==> src/rtl/uart_rx_pkg.sv <==
// Shared UART definitions: state encodings and default line settings,
// kept in one place so a future transmitter can use the same values.
package uart_rx_pkg;

  localparam int UART_CLK_HZ  = 12_000_000;
  localparam int UART_BAUD    = 115_200;
  localparam int UART_MIN_CPB = 4;

  localparam logic [2:0] UART_IDLE  = 3'd0;
  localparam logic [2:0] UART_START = 3'd1;
  localparam logic [2:0] UART_DATA  = 3'd2;
  localparam logic [2:0] UART_STOP  = 3'd3;
  localparam logic [2:0] UART_BREAK = 3'd4;

  function automatic int uart_cpb(input int clk_hz, input int baud);
    return clk_hz / baud;
  endfunction

endpackage

==> src/rtl/uart_rx_sync2.sv <==
// Two-flop synchronizer for a single asynchronous input. Both flops reset
// to RESET_VAL so the synchronized output starts at the line's idle level.
module sync2 #(
  parameter logic RESET_VAL = 1'b1
) (
  input  logic clk,
  input  logic rst_n,
  input  logic i_d,
  output logic o_q
);

  logic r_meta;
  logic r_sync;

  always_ff @(posedge clk or negedge rst_n) begin
    if (!rst_n) begin
      r_meta <= RESET_VAL;
      r_sync <= RESET_VAL;
    end else begin
      r_meta <= i_d;
      r_sync <= r_meta;
    end
  end

  assign o_q = r_sync;

endmodule

==> src/rtl/uart_rx.sv <==
// 8N1 UART receiver: samples each bit at its centre, delivers good bytes with
// a one-cycle strobe and flags bad stop bits with a separate strobe.
module uart_rx
  import uart_rx_pkg::*;
#(
  parameter int CLK_HZ = UART_CLK_HZ,
  parameter int BAUD   = UART_BAUD
) (
  input  logic       clk,
  input  logic       rst_n,
  input  logic       rx,
  output logic       received,
  output logic [7:0] rx_byte,
  output logic       frame_error,
  output logic [2:0] dbg_state
);

  localparam int CPB  = uart_cpb(CLK_HZ, BAUD);
  localparam int HALF = CPB / 2;
  localparam int CW   = $clog2(CPB);

  localparam logic [CW-1:0] CNT_LAST  = CW'(CPB - 1);
  localparam logic [CW-1:0] HALF_LAST = CW'(HALF - 1);

  generate
    if (CPB < UART_MIN_CPB) begin : g_cpb_check
      $error("uart_rx: CLK_HZ/BAUD must be at least 4");
    end
  endgenerate

  logic          w_rx_s;
  logic [2:0]    r_state;
  logic [CW-1:0] r_cnt;
  logic [2:0]    r_idx;
  logic [7:0]    r_shift;
  logic [7:0]    r_byte;
  logic          r_received;
  logic          r_frame_err;

  sync2 #(
    .RESET_VAL (1'b1)
  ) u_sync (
    .clk   (clk),
    .rst_n (rst_n),
    .i_d   (rx),
    .o_q   (w_rx_s)
  );

  // r_cnt counts cycles within the current half/full bit; the sample is taken
  // on the edge where it reaches its last value, so it never exceeds CPB-1.
  always_ff @(posedge clk or negedge rst_n) begin
    if (!rst_n) begin
      r_state     <= UART_IDLE;
      r_cnt       <= '0;
      r_idx       <= 3'd0;
      r_shift     <= 8'd0;
      r_byte      <= 8'd0;
      r_received  <= 1'b0;
      r_frame_err <= 1'b0;
    end else begin
      r_received  <= 1'b0;
      r_frame_err <= 1'b0;
      case (r_state)
        UART_IDLE: begin
          r_cnt <= '0;
          if (!w_rx_s) begin
            r_state <= UART_START;
          end
        end
        UART_START: begin
          if (r_cnt == HALF_LAST) begin
            r_cnt <= '0;
            if (w_rx_s) begin
              r_state <= UART_IDLE;
            end else begin
              r_idx   <= 3'd0;
              r_state <= UART_DATA;
            end
          end else begin
            r_cnt <= r_cnt + 1'b1;
          end
        end
        UART_DATA: begin
          if (r_cnt == CNT_LAST) begin
            r_cnt   <= '0;
            r_shift <= {w_rx_s, r_shift[7:1]};
            r_idx   <= r_idx + 3'd1;
            if (r_idx == 3'd7) begin
              r_state <= UART_STOP;
            end
          end else begin
            r_cnt <= r_cnt + 1'b1;
          end
        end
        UART_STOP: begin
          if (r_cnt == CNT_LAST) begin
            r_cnt <= '0;
            // Returning to IDLE at mid-stop lets the next start edge land
            // anywhere in the second half of this stop bit.
            if (w_rx_s) begin
              r_byte     <= r_shift;
              r_received <= 1'b1;
              r_state    <= UART_IDLE;
            end else begin
              r_frame_err <= 1'b1;
              r_state     <= UART_BREAK;
            end
          end else begin
            r_cnt <= r_cnt + 1'b1;
          end
        end
        UART_BREAK: begin
          r_cnt <= '0;
          if (w_rx_s) begin
            r_state <= UART_IDLE;
          end
        end
        default: begin
          r_cnt   <= '0;
          r_state <= UART_IDLE;
        end
      endcase
    end
  end

  assign received    = r_received;
  assign rx_byte     = r_byte;
  assign frame_error = r_frame_err;
  assign dbg_state   = r_state;

endmodule
==> config.mk <==
export PLATFORM = ihp-sg13g2
export DESIGN_NAME = uart_rx
export DESIGN_NICKNAME = d
export VERILOG_FILES = /design/src/rtl/uart_rx_pkg.sv /design/src/rtl/uart_rx_sync2.sv /design/src/rtl/uart_rx.sv
export SDC_FILE = /design/constraint.sdc
export NUM_CORES = 1
export LEC_CHECK = 0
export BUFFER_PORTS_ARGS = -buffer_cell sg13g2_buf_2
export CAP_MARGIN = 20
export CORE_MARGIN = 25
export CORE_UTILIZATION = 40
export CTS_CLUSTER_SIZE = 6
export DETAILED_ROUTE_END_ITERATION = 10
export PLACE_DENSITY_LB_ADDON = 0.12
export RECOVER_POWER = 25
export SLEW_MARGIN = 20
export SYNTH_ARGS = -nofsm -noshare
export SYNTH_HDL_FRONTEND = slang
export SYNTH_SLANG_ARGS = --single-unit
==> constraint.sdc <==
create_clock -name clk -period 2.17 [get_ports clk]
set_clock_uncertainty 0.1 [all_clocks]
set_input_delay 0.1085 -clock clk [delete_from_list [all_inputs] [get_ports clk]]
set_output_delay 0.1085 -clock clk [all_outputs]
set_load 0.02 [all_outputs]
# ---- Word-level counts from Yosys, hierarchy flattened
# Cells that the tools add are included.
dict set report classes {
  addsub 2
  n_mul 0
  n_div 0
  order_cmp 0
  n_eq_ne 14
  shift 0
  muxes 22
  n_bitwise 0
  n_reduce_logical 7
}
# cell count
set op_table {}
lappend op_table {{two-way mux 3 bit} 10}
lappend op_table {{case mux 3 bit (5 select lines)} 1}
lappend op_table {{two-way mux 7 bit} 2}
lappend op_table {{case mux 7 bit (2 select lines)} 1}
lappend op_table {{!= test 2 bit, second input constant} 6}
lappend op_table {{adder 7 x 1 -> 7 bit, second input constant} 1}
lappend op_table {{== test 7 x 6 -> 1 bit, second input constant} 1}
lappend op_table {{== test 7 bit, second input constant} 1}
lappend op_table {{== test 3 x 2 -> 1 bit, second input constant} 2}
lappend op_table {{== test 3 bit, second input constant} 2}
lappend op_table {{two-way mux 1 bit} 6}
lappend op_table {{case mux 3 bit (2 select lines)} 1}
lappend op_table {{AND reduction 6 bit} 1}
lappend op_table {{AND reduction 4 bit} 1}
lappend op_table {{adder 3 x 1 -> 3 bit, second input constant} 1}
lappend op_table {{== test 3 x 1 -> 1 bit, second input constant} 1}
lappend op_table {{zero test 3 bit} 1}
lappend op_table {{AND reduction 3 bit} 1}
lappend op_table {{two-way mux 2 bit} 1}
lappend op_table {{!= test 2 x 1 -> 1 bit, second input constant} 1}
lappend op_table {{AND reduction 2 bit} 1}
lappend op_table {{nonzero test 2 bit} 1}
lappend op_table {{OR reduction 2 bit} 1}
dict set report word_totals {
  regBits 33
  latch_bits 0
  ram_bits 0
  rom_bits 0
  output_inout_bits 13
  elab_cells 54
  n_memories 0
}

# ---- Longest topological paths before layout
# Gate-level depths: netlist (run 1).
dict set report logic_depth {
  word_depth 4
  depth_mapped 6
  depth_no_buf 4
}

# ---- Hierarchy
# A second synthesis (run 1) with hierarchy kept.
dict set report hier_totals {
  hier_cells 126
  hier_area_um2 2723.3
}
# module instances cells_each area_per_inst_um2 seq_area_each_um2
set modules_own_cells {}
lappend modules_own_cells {uart_rx 1 122 2610.8 1518.7}
lappend modules_own_cells {sync2 1 4 112.5 98.0}

# ---- Least setup slack after synthesis (run 1)
# Ideal clock, no wire load.
dict set report synth_path {
  kind {register -> register}
  startpoint {reg r_cnt[0]}
  endpoint {reg r_byte[0] (netlist: rx_byte[0])}
  setup_time_ns 0.119
  arrival_time_ns 0.939
  setup_slack_ns 1.013
  stages_incl_launch_ff 7
  n_path_buf 2
  period_less_slack_ns 1.157
  cell_sequence {dfrbpq_1 > and3_1 > buf_8 > and3_2 > nand4_1 > buf_4 > mux2_1}
}
dict set report synth_between {
  elab_chain_cells 2
}
# item line_no
set synth_lines {}
lappend synth_lines {{start: declaration} uart_rx.sv:33} ;# logic [CW-1:0] r_cnt;
lappend synth_lines {{start signal: assignment} uart_rx.sv:80} ;# r_cnt <= r_cnt + 1'b1;
lappend synth_lines {{start signal: assignment} uart_rx.sv:92} ;# r_cnt <= r_cnt + 1'b1;
lappend synth_lines {{start signal: assignment} uart_rx.sv:109} ;# r_cnt <= r_cnt + 1'b1;
lappend synth_lines {{== test 7 bit} uart_rx.sv:96} ;# if (r_cnt == CNT_LAST) begin
lappend synth_lines {{AND reduction 3 bit (no line)} --}
lappend synth_lines {{end signal: assignment} uart_rx.sv:101} ;# r_byte <= r_shift;
lappend synth_lines {{end: declaration} uart_rx.sv:36} ;# logic [7:0] r_byte;
# Every way passes these cells.
# A chain may end at the register's enable or synchronous reset.

# ---- Worst setup path in the final report (run 1)
dict set report layout_path {
  startpoint {reg r_cnt[5]}
  endpoint {reg r_byte[7] (netlist: rx_byte[7])}
}
# Same word-level chain as after synthesis.

==> key figures, run 1 <==
Yosys
  – Post-synth top cells: dfrbpq_1, mux2_1, nand4_1
  – Compound-Gate Fraction of Synth Area: 0.0535
  – Post-synthesis instance area: 2710 um2
  – Simple-gate share of the synthesized area: 0.172
  – Number of synthesized register bits: 33
  – Xor and xnor area share after synthesis: 0.0214
  – Mux cell area share after synthesis: 0.120
  – Post-synth net total: 133
  – Yosys Warn Count: 1
  – Cells after Synth: 130
  – Syn_area_per_cell: 20.9 um2
  – Ys flop type: dfrbpq_1
  – Yosys top cell by area: dfrbpq_1
  – Synth cell types: 28
  – Top post-synthesis cells by area: dfrbpq_1, mux2_1, nand4_1
  – Largest family of logic cells by synthesized area: simple AND/OR/NAND/NOR gates
  – Most frequent cell after synthesis: dfrbpq_1
  – Share of the synthesized area in the top cell type: 0.596
  – Register area share after synthesis: 0.596

Critical path
  – FF-to-FF Start: r_cnt[5]$_DFF_PN0_
  – Reg2reg setup slack: 0.64 ns
  – Worst Reg-to-Reg Cells: 5
  – CP Capture Type: flip-flop
  – Startpoint Class: flip-flop
  – Worst R2R End: rx_byte[7]$_DFFE_PN0P_
  – WP data required: 2.17 ns
  – Worst EP arrival: 1.53 ns
  – Crit Path Max Fanout: 7
  – Setup CP Type: reg2reg

Hold path
  – Hold EP: u_sync.o_q$_DFF_PN1_
  – Critical hold path startpoint: u_sync.r_meta$_DFF_PN1_
  – Min-Delay Path Depth: 0
  – Worst hold path class: reg2reg

STA
  – Tcrit/Tclk final: 0.706
  – Setup TNS: 0 ns
  – Final Worst Setup Slack: 0.638 ns
  – Relative slew slack: 0.868
  – Post-layout minimum cycle time: 1.53 ns
  – Slew @ Worst Pin: 0.330 ns
  – RSZ-0062 raised after global routing: no
  – Max-fanout violation count: 0
  – # setup viols final: 0
  – Final hold violation count: 0
  – Max Clk Rate: 0.653 GHz
  – Slew Limit Fails: 0

Detailed routing
  – Vias per cell: 6.15
  – ANT nets after route: 0
  – Via Count: 1,033
  – Residual DRC count: 0
  – Initial DRC count: 67
  – Wirelength per Cell: 25.5 um
  – DRT Pass-1 Iters: 4
  – Final wirelength: 4.29 mm

Pwr
  – Pwr dens: 488 nW/um2
  – Leakage power: 231 nW
  – VDD IR max: 1.96 mV

Clock network
  – Post-CTS Setup Bufs: 0
  – Max Buffers Root-to-Sink: 2
  – Post-CTS sizing: 0
  – Num CTS Buffers: 9
  – H-tree depth: 3
  – CTS tree: built
  – Hold_buf cts: 2
  – Root Driver: buf_4
  – Clk slew on worst S/H paths: 0.04 ns
  – Clk sinks: 33
  – Worst skew pair latency: 0.22 ns

Placement
  – PortBufs: 15
  – DP HPWL: 3.03 mm
  – RD Place Congestion: 0.465
  – Cells after DPL: 150
  – Pre-CTS WS: 0.623 ns

Finish
  – Multi-input gate area: 998 um2
  – Share of cells above drive strength 1: 0.0952
  – Layout fillers: 371
  – Register area: 1620 um2
  – Ant diodes: 0
  – Fin cells: 168
  – Area growth from synthesis to layout: 12.1%
  – Nets@finish: 166

Floorplanning
  – N_taps: 0
  – Boundary pin count: 16
  – Die footprint: 17,500 um2
  – Height of the die: 132 um
  – Row count: 21
  – Die W: 132 um
  – Initial Util: 0.419
  – Core ar.: 6480 um2

Job
  – Max capacitance violation total: 0

GRT
  – Largest net degree at the start of global routing: 9
  – Initial antenna violation count: 0
  – Vias in the first global route: 1,120
  – GRT Total Usage: 0.0376
  – Global-route wire length before repair: 6.98 mm
  – Grt total ovfl: 0

Run status
  – Run status: finished, final reports clean
==> layer usage <==
| layer | GRT usage | vias to the layer above | routed length (um) | part of all wire |
|---|---|---|---|---|
| Metal1 | - | 553 | - | - |
| Metal2 | 0.0897 | 472 | 2200 | 0.51 |
| Metal3 | 0.0634 | 8 | 2030 | 0.47 |
| Metal4 | 0 | 0 | 58 | 0.014 |
| Metal5 | 0 | - | 0 | 0 |
==> cells in the final DEF (no fill, tap or decap) <==
master	count
nand4_1	8
nor2_1	7
buf_1	21
buf_2	4
nand2b_1	2
a22oi_1	1
nand3_1	5
and3_2	1
and3_1	1
a21oi_1	7
mux2_1	18
xnor2_1	4
a21o_1	3
and2_1	4
nor3_1	7
dlygate4sd3_1	2
dfrbpq_1	33
nor2b_2	2
and4_1	2
nor4_1	1
or2_1	2
buf_4	9
inv_1	14
nand3b_1	1
a221oi_1	1
nor2b_1	1
o21ai_1	2
nand2_1	5
==> area by class of cell <==
class	instances	area share
clock buffer	9	0.0429
clock inverter	7	0.0125
inverter	7	0.0125
multi-input combinational	85	0.328
sequential	33	0.531
timing repair buffer	27	0.0727
==> worst max-delay path by stage <==
stage	slack [ns]	end	cells after the start	start
after floorplan	1.01	rx_byte[0]$_DFFE_PN0P_	6	r_cnt[0]$_DFF_PN0_
after global placement	0.71	rx_byte[6]$_DFFE_PN0P_	5	r_cnt[5]$_DFF_PN0_
after detailed placement	0.62	rx_byte[5]$_DFFE_PN0P_	5	r_cnt[5]$_DFF_PN0_
after CTS	0.61	rx_byte[4]$_DFFE_PN0P_	5	r_cnt[5]$_DFF_PN0_
after global routing	0.50	rx_byte[4]$_DFFE_PN0P_	5	r_cnt[5]$_DFF_PN0_
final	0.64	rx_byte[7]$_DFFE_PN0P_	5	r_cnt[5]$_DFF_PN0_
==> metrics by stage <==
step / area (um2) / util / total power (W) / hold WS [ns]
final: 3040 / 0.470 / 0.00149 / 0.0953
after global routing: 3040 / 0.470 / 0.00155 / 0.101
after CTS: 3060 / 0.473 / 0.00149 / 0.0967
after detailed placement: 2860 / 0.442 / 0.00118 / 0.0862
after global placement: 2860 / 0.442 / 0.00117 / 0.0856
after floorplan: 2710 / - / 0.00113 / 0.0593
==> registers in the layout, summed over array words and instances, names as in the netlist, 3 cells and up <==
name / flops
dbg_state: 3
rx_byte: 8
r_cnt: 7
r_shift: 8
r_idx: 3
==> cell families (layout without fill, tap and decap cells) <==
family                    after synthesis  in the layout
and+or+nand+nor                        49             49
DFF                                    33             33
muxes                                  18             18
AOI/OAI and AO/OA                      14             14
buffers and inverters                  12             50
xor gates and xnor gates                4              4
==> power breakdown <==
group | internal, W | total (W) | switching (W)
clock | 0.000161 | 0.000315 | 0.000154
combinational | 0.0000875 | 0.000182 | 0.0000943
sequential | 0.000923 | 0.000989 | 0.0000657
==> critical path: stages, from the launching register on <==
cell      delay, ns
dfrbpq_1       0.22
nor2b_2        0.19
and3_2         0.21
nand4_1        0.31
buf_1          0.22
mux2_1         0.16
Note: power is estimated with default switching activity, not from simulation.
==> run 2: changes to the inputs <==
==> constraint.sdc (replaced) <==
create_clock -name clk -period 1.45 [get_ports clk]
set_clock_uncertainty 0.1 [all_clocks]
set_input_delay 0.0725 -clock clk [delete_from_list [all_inputs] [get_ports clk]]
set_output_delay 0.0725 -clock clk [all_outputs]
set_load 0.02 [all_outputs]
==> key figures, run 2 (synthesized netlist as in run 1, its figures left out) <==
Clock network
  – Worst skew pair latency: 0.22 ns
  – Clk sinks: 33
  – Clk slew on worst S/H paths: 0.04 ns
  – Max Buffers Root-to-Sink: 2
  – Post-CTS sizing: 0
  – Num CTS Buffers: 9
  – H-tree depth: 3
  – Post-CTS Setup Bufs: 0
  – CTS tree: built
  – Root Driver: buf_4
  – Hold_buf cts: 2

Floorplanning
  – Die footprint: 17,500 um2
  – Core ar.: 6480 um2
  – Height of the die: 132 um
  – Initial Util: 0.419
  – Row count: 21
  – Die W: 132 um
  – Boundary pin count: 16
  – N_taps: 0

Detailed routing
  – Metal2 wire length: 2.12 mm
  – Wirelength per Cell: 24.0 um
  – Vias per cell: 6.23
  – Routed wl Metal3: 1.96 mm
  – Residual DRC count: 0
  – Via Count: 1,072
  – DRT Pass-1 Iters: 4
  – Initial DRC count: 83
  – Metal4 Routed Length: 44 um
  – Final wirelength: 4.13 mm
  – ANT nets after route: 0

GRT
  – Largest net degree at the start of global routing: 9
  – Grt total ovfl: 0
  – GRT busiest layer: Metal2
  – Global-route wire length before repair: 6.78 mm
  – Vias in the first global route: 1,126
  – Grt Metal2 use: 0.0831
  – GRT Metal4 Usage: 0
  – GRT Total Usage: 0.0357
  – Metal3 Use GR: 0.0620
  – Initial antenna violation count: 0

STA
  – # setup viols final: 0
  – Relative slew slack: 0.908
  – Max Clk Rate: 0.752 GHz
  – Slew @ Worst Pin: 0.230 ns
  – Slew Limit Fails: 0
  – Post-layout minimum cycle time: 1.33 ns
  – RSZ-0062 raised after global routing: no
  – Setup TNS: 0 ns
  – Tcrit/Tclk final: 0.917
  – Final hold violation count: 0
  – Max-fanout violation count: 0

Finish
  – Commonest non-fill, non-tap cell in the layout: dfrbpq_1
  – Fin area: 3080 um2
  – Layout fillers: 390
  – Multi-input gate area: 998 um2
  – Ant diodes: 0
  – Share of cells above drive strength 1: 0.105
  – Nets@finish: 170
  – Area growth from synthesis to layout: 13.3%
  – Most frequent cells in the layout: dfrbpq_1, buf_1, mux2_1
  – Register area: 1620 um2

Critical path
  – Setup CP Type: reg2reg
  – Crit Path Max Fanout: 7
  – Startpoint Class: flip-flop
  – Critical Path Max Stage Delay: 0.22 ns
  – WP data required: 1.45 ns
  – CP Capture Type: flip-flop
  – CP bufs+invs: 1
  – Family with the most delay on the worst path: simple AND/OR/NAND/NOR gates
  – Cells along the critical path: nor2b_2, and3_2, nand4_1, buf_1, mux2_1
  – Slowest cell on crit path: dfrbpq_1
  – Worst EP arrival: 1.33 ns

Pwr
  – VDD IR max: 2.38 mV
  – Pwr dens: 720 nW/um2
  – Leakage power: 224 nW

Job
  – Max capacitance violation total: 0

Hold path
  – Worst hold path class: reg2reg

Placement
  – PortBufs: 15
  – DP HPWL: 3.11 mm
  – Placed inst area: 2890 um2
  – RD Place Congestion: 0.465

Run status
  – Run status: finished, final reports clean
==> run 2: worst register-to-register path: stages, from the launching register on <==
cell and delay [ns]:
dfrbpq_1 0.22, nor2b_2 0.20, and3_2 0.22, nand4_1 0.15, buf_1 0.17, mux2_1 0.16
==> run 2: metrics by stage <==
| step | cells | setup WS [ns] | total power, W | hold WS [ns] | util |
|---|---|---|---|---|---|
| floorplan | 130 | 0.293 | 0.00169 | 0.0233 | - |
| global placement | 154 | 0.207 | 0.00176 | 0.0830 | 0.446 |
| CTS | 172 | 0.126 | 0.00223 | 0.0972 | 0.478 |
| detailed placement | 154 | 0.149 | 0.00176 | 0.0855 | 0.446 |
| global route | 172 | 0.0183 | 0.00232 | 0.100 | 0.475 |
| finish | 172 | 0.120 | 0.00221 | 0.0962 | 0.475 |
==> run 2: metal layers <==
layer	vias up	part of all wire
Metal1	563	-
Metal2	495	0.51
Metal3	14	0.47
Metal4	0	0.011
Metal5	-	0
==> run 2: layout make-up <==
class | count | area share
clock buffers | 9 | 0.0425
multi-input cells | 85 | 0.324
flip-flops and latches | 33 | 0.526
inverters | 7 | 0.0124
clock inverters | 7 | 0.0124
repair buffers | 31 | 0.0826
==> run 2: worst paths after layout <==
kind	startpoint	to	slack [ns]	cells after the start
worst max-delay path	r_cnt[5]$_DFF_PN0_	rx_byte[3]$_DFFE_PN0P_	0.12	5
worst min-delay path	u_sync.r_meta$_DFF_PN1_	u_sync.o_q$_DFF_PN1_	0.1	0
worst max register to register	r_cnt[5]$_DFF_PN0_	rx_byte[3]$_DFFE_PN0P_	0.12	5
worst min register to register	u_sync.r_meta$_DFF_PN1_	u_sync.o_q$_DFF_PN1_	0.1	0
max in group asynchronous	rst_n	dbg_state[2]$_DFFE_PN0P_	0.48	4
min in group asynchronous	rst_n	r_shift[4]$_DFFE_PN0P_	0.40	2
==> run 2: where the power goes <==
part / switching, W / total (W) / internal (W)
clock: 0.000217 / 0.000459 / 0.000241
combinational: 0.000152 / 0.000287 / 0.000135
sequential: 0.0000849 / 0.00147 / 0.00138
==> run 3: changes to the inputs <==
--- a/config.mk
+++ b/config.mk
@@ -7,7 +7,6 @@
 export LEC_CHECK = 0
 export BUFFER_PORTS_ARGS = -buffer_cell sg13g2_buf_2
 export CAP_MARGIN = 20
-export CORE_MARGIN = 25
 export CORE_UTILIZATION = 40
 export CTS_CLUSTER_SIZE = 6
 export DETAILED_ROUTE_END_ITERATION = 10
==> key figures, run 3 (synthesized netlist as in run 1, its figures left out) <==
STA
  – Tcrit/Tclk final: 0.890
  – RSZ-0062 raised after global routing: no
  – Max Clk Rate: 0.775 GHz
  – Post-layout minimum cycle time: 1.29 ns
  – Slew @ Worst Pin: 0.228 ns
  – Max-fanout violation count: 0
  – Final hold violation count: 0
  – Setup TNS: 0 ns
  – Slew Limit Fails: 0
  – Relative slew slack: 0.909
  – # setup viols final: 0

Floorplanning
  – Height of the die: 117 um
  – Die footprint: 13,800 um2
  – Row count: 21
  – Core ar.: 6520 um2
  – N_taps: 0
  – Boundary pin count: 16
  – Initial Util: 0.417
  – Die W: 117 um

Clock network
  – CTS tree: built
  – Hold_buf cts: 2
  – Clk sinks: 33
  – Max Buffers Root-to-Sink: 2
  – Clk slew on worst S/H paths: 0.04 ns
  – Post-CTS Setup Bufs: 0
  – Worst skew pair latency: 0.22 ns
  – Num CTS Buffers: 9
  – H-tree depth: 3
  – Post-CTS sizing: 0
  – Root Driver: buf_4

Critical path
  – CP Capture Type: flip-flop
  – Slowest cell on crit path: dfrbpq_1
  – WP data required: 1.45 ns
  – Reg2reg setup slack: 0.16 ns
  – Worst Reg-to-Reg Cells: 5
  – Startpoint Class: flip-flop
  – Crit Path Max Fanout: 7
  – Critical Path Max Stage Delay: 0.22 ns
  – Setup CP Type: reg2reg
  – Worst EP arrival: 1.29 ns
  – CP bufs+invs: 1
  – FF-to-FF Start: r_cnt[5]$_DFF_PN0_
  – Cells along the critical path: nor2b_2, and3_2, nand4_1, buf_1, mux2_1
  – Family with the most delay on the worst path: simple AND/OR/NAND/NOR gates
  – Worst R2R End: rx_byte[2]$_DFFE_PN0P_

GRT
  – GRT Total Usage: 0.0457
  – Initial antenna violation count: 0
  – Global-route wire length before repair: 6.92 mm
  – Vias in the first global route: 1,157
  – Grt total ovfl: 0
  – Largest net degree at the start of global routing: 9

Finish
  – Fin cells: 173
  – Ant diodes: 0
  – Commonest non-fill, non-tap cell in the layout: dfrbpq_1
  – Share of cells above drive strength 1: 0.116
  – Most frequent cells in the layout: dfrbpq_1, buf_1, mux2_1
  – Nets@finish: 171
  – Area growth from synthesis to layout: 13.9%

Detailed routing
  – Residual DRC count: 0
  – Vias per cell: 6.17
  – Via Count: 1,067
  – Final wirelength: 4.10 mm
  – ANT nets after route: 0
  – DRT Pass-1 Iters: 4
  – Initial DRC count: 67
  – Wirelength per Cell: 23.7 um

Hold path
  – Worst hold path class: reg2reg
  – Hold EP: u_sync.o_q$_DFF_PN1_
  – Critical hold path startpoint: u_sync.r_meta$_DFF_PN1_
  – Min-Delay Path Depth: 0

Placement
  – DP HPWL: 3.01 mm
  – PortBufs: 15
  – Cells after DPL: 155
  – RD Place Congestion: 0.453

Job
  – Max capacitance violation total: 0

Pwr
  – Pwr dens: 719 nW/um2
  – VDD IR max: 5.69 mV
  – Leakage power: 228 nW

Run status
  – Run status: finished, final reports clean
## run 3: changes by cell type in the layout (fill, tap and decap cells not counted), sizes merged
cell / change
buf: +1
## run 3: per-layer routing
layer / vias to the layer above / global-route usage / wire [um]
Metal1: 570 / - / -
Metal3: 13 / 0.0743 / 1920
Metal5: - / 0 / 0
Metal4: 0 / 0 / 99
Metal2: 484 / 0.113 / 2080
## run 3: worst max-delay path by stage
stage	start	end	slack, ns	cells past startpoint
after floorplan	r_cnt[0]$_DFF_PN0_	rx_byte[0]$_DFFE_PN0P_	0.29	6
after global placement	r_cnt[5]$_DFF_PN0_	rx_byte[0]$_DFFE_PN0P_	0.20	5
after detailed placement	r_cnt[5]$_DFF_PN0_	rx_byte[1]$_DFFE_PN0P_	0.17	5
after CTS	r_cnt[6]$_DFF_PN0_	rx_byte[2]$_DFFE_PN0P_	0.15	5
after global routing	r_cnt[6]$_DFF_PN0_	rx_byte[2]$_DFFE_PN0P_	0.06	5
final	r_cnt[5]$_DFF_PN0_	rx_byte[2]$_DFFE_PN0P_	0.16	5
## run 3: area by class of cell
class                   instances  area (um2)
clock buffers                   9         131
clock inverters                 7        38.1
fillers                       381        3420
inverters                       7        38.1
multi-input cells              85         998
flip-flops and latches         33        1620
repair buffers                 32         270
## run 3: per-stage QoR
step / instance area, um2 / utilization / hold slack [ns] / setup slack [ns] / total power [W]
floorplan: 2710 / - / 0.0233 / 0.293 / 0.00169
global placement: 2900 / 0.446 / 0.0828 / 0.196 / 0.00176
detailed placement: 2900 / 0.446 / 0.0831 / 0.170 / 0.00176
CTS: 3110 / 0.477 / 0.0948 / 0.154 / 0.00224
global route: 3090 / 0.475 / 0.0989 / 0.0599 / 0.00233
finish: 3090 / 0.475 / 0.0944 / 0.159 / 0.00222
## run 3: worst reg2reg max path, delay by kind of cell (launching register included)
kind / cells / stage delay [ns]
buffers and inverters: 1 / 0.16
flip-flops: 1 / 0.22
multiplexers: 1 / 0.16
AND/OR/NAND/NOR: 3 / 0.53
## run 3: where the power goes
group,switching [W],internal [W]
clock network,0.000227,0.000242
logic,0.000155,0.000136
registers,0.0000825,0.00138
total,0.000464,0.00176
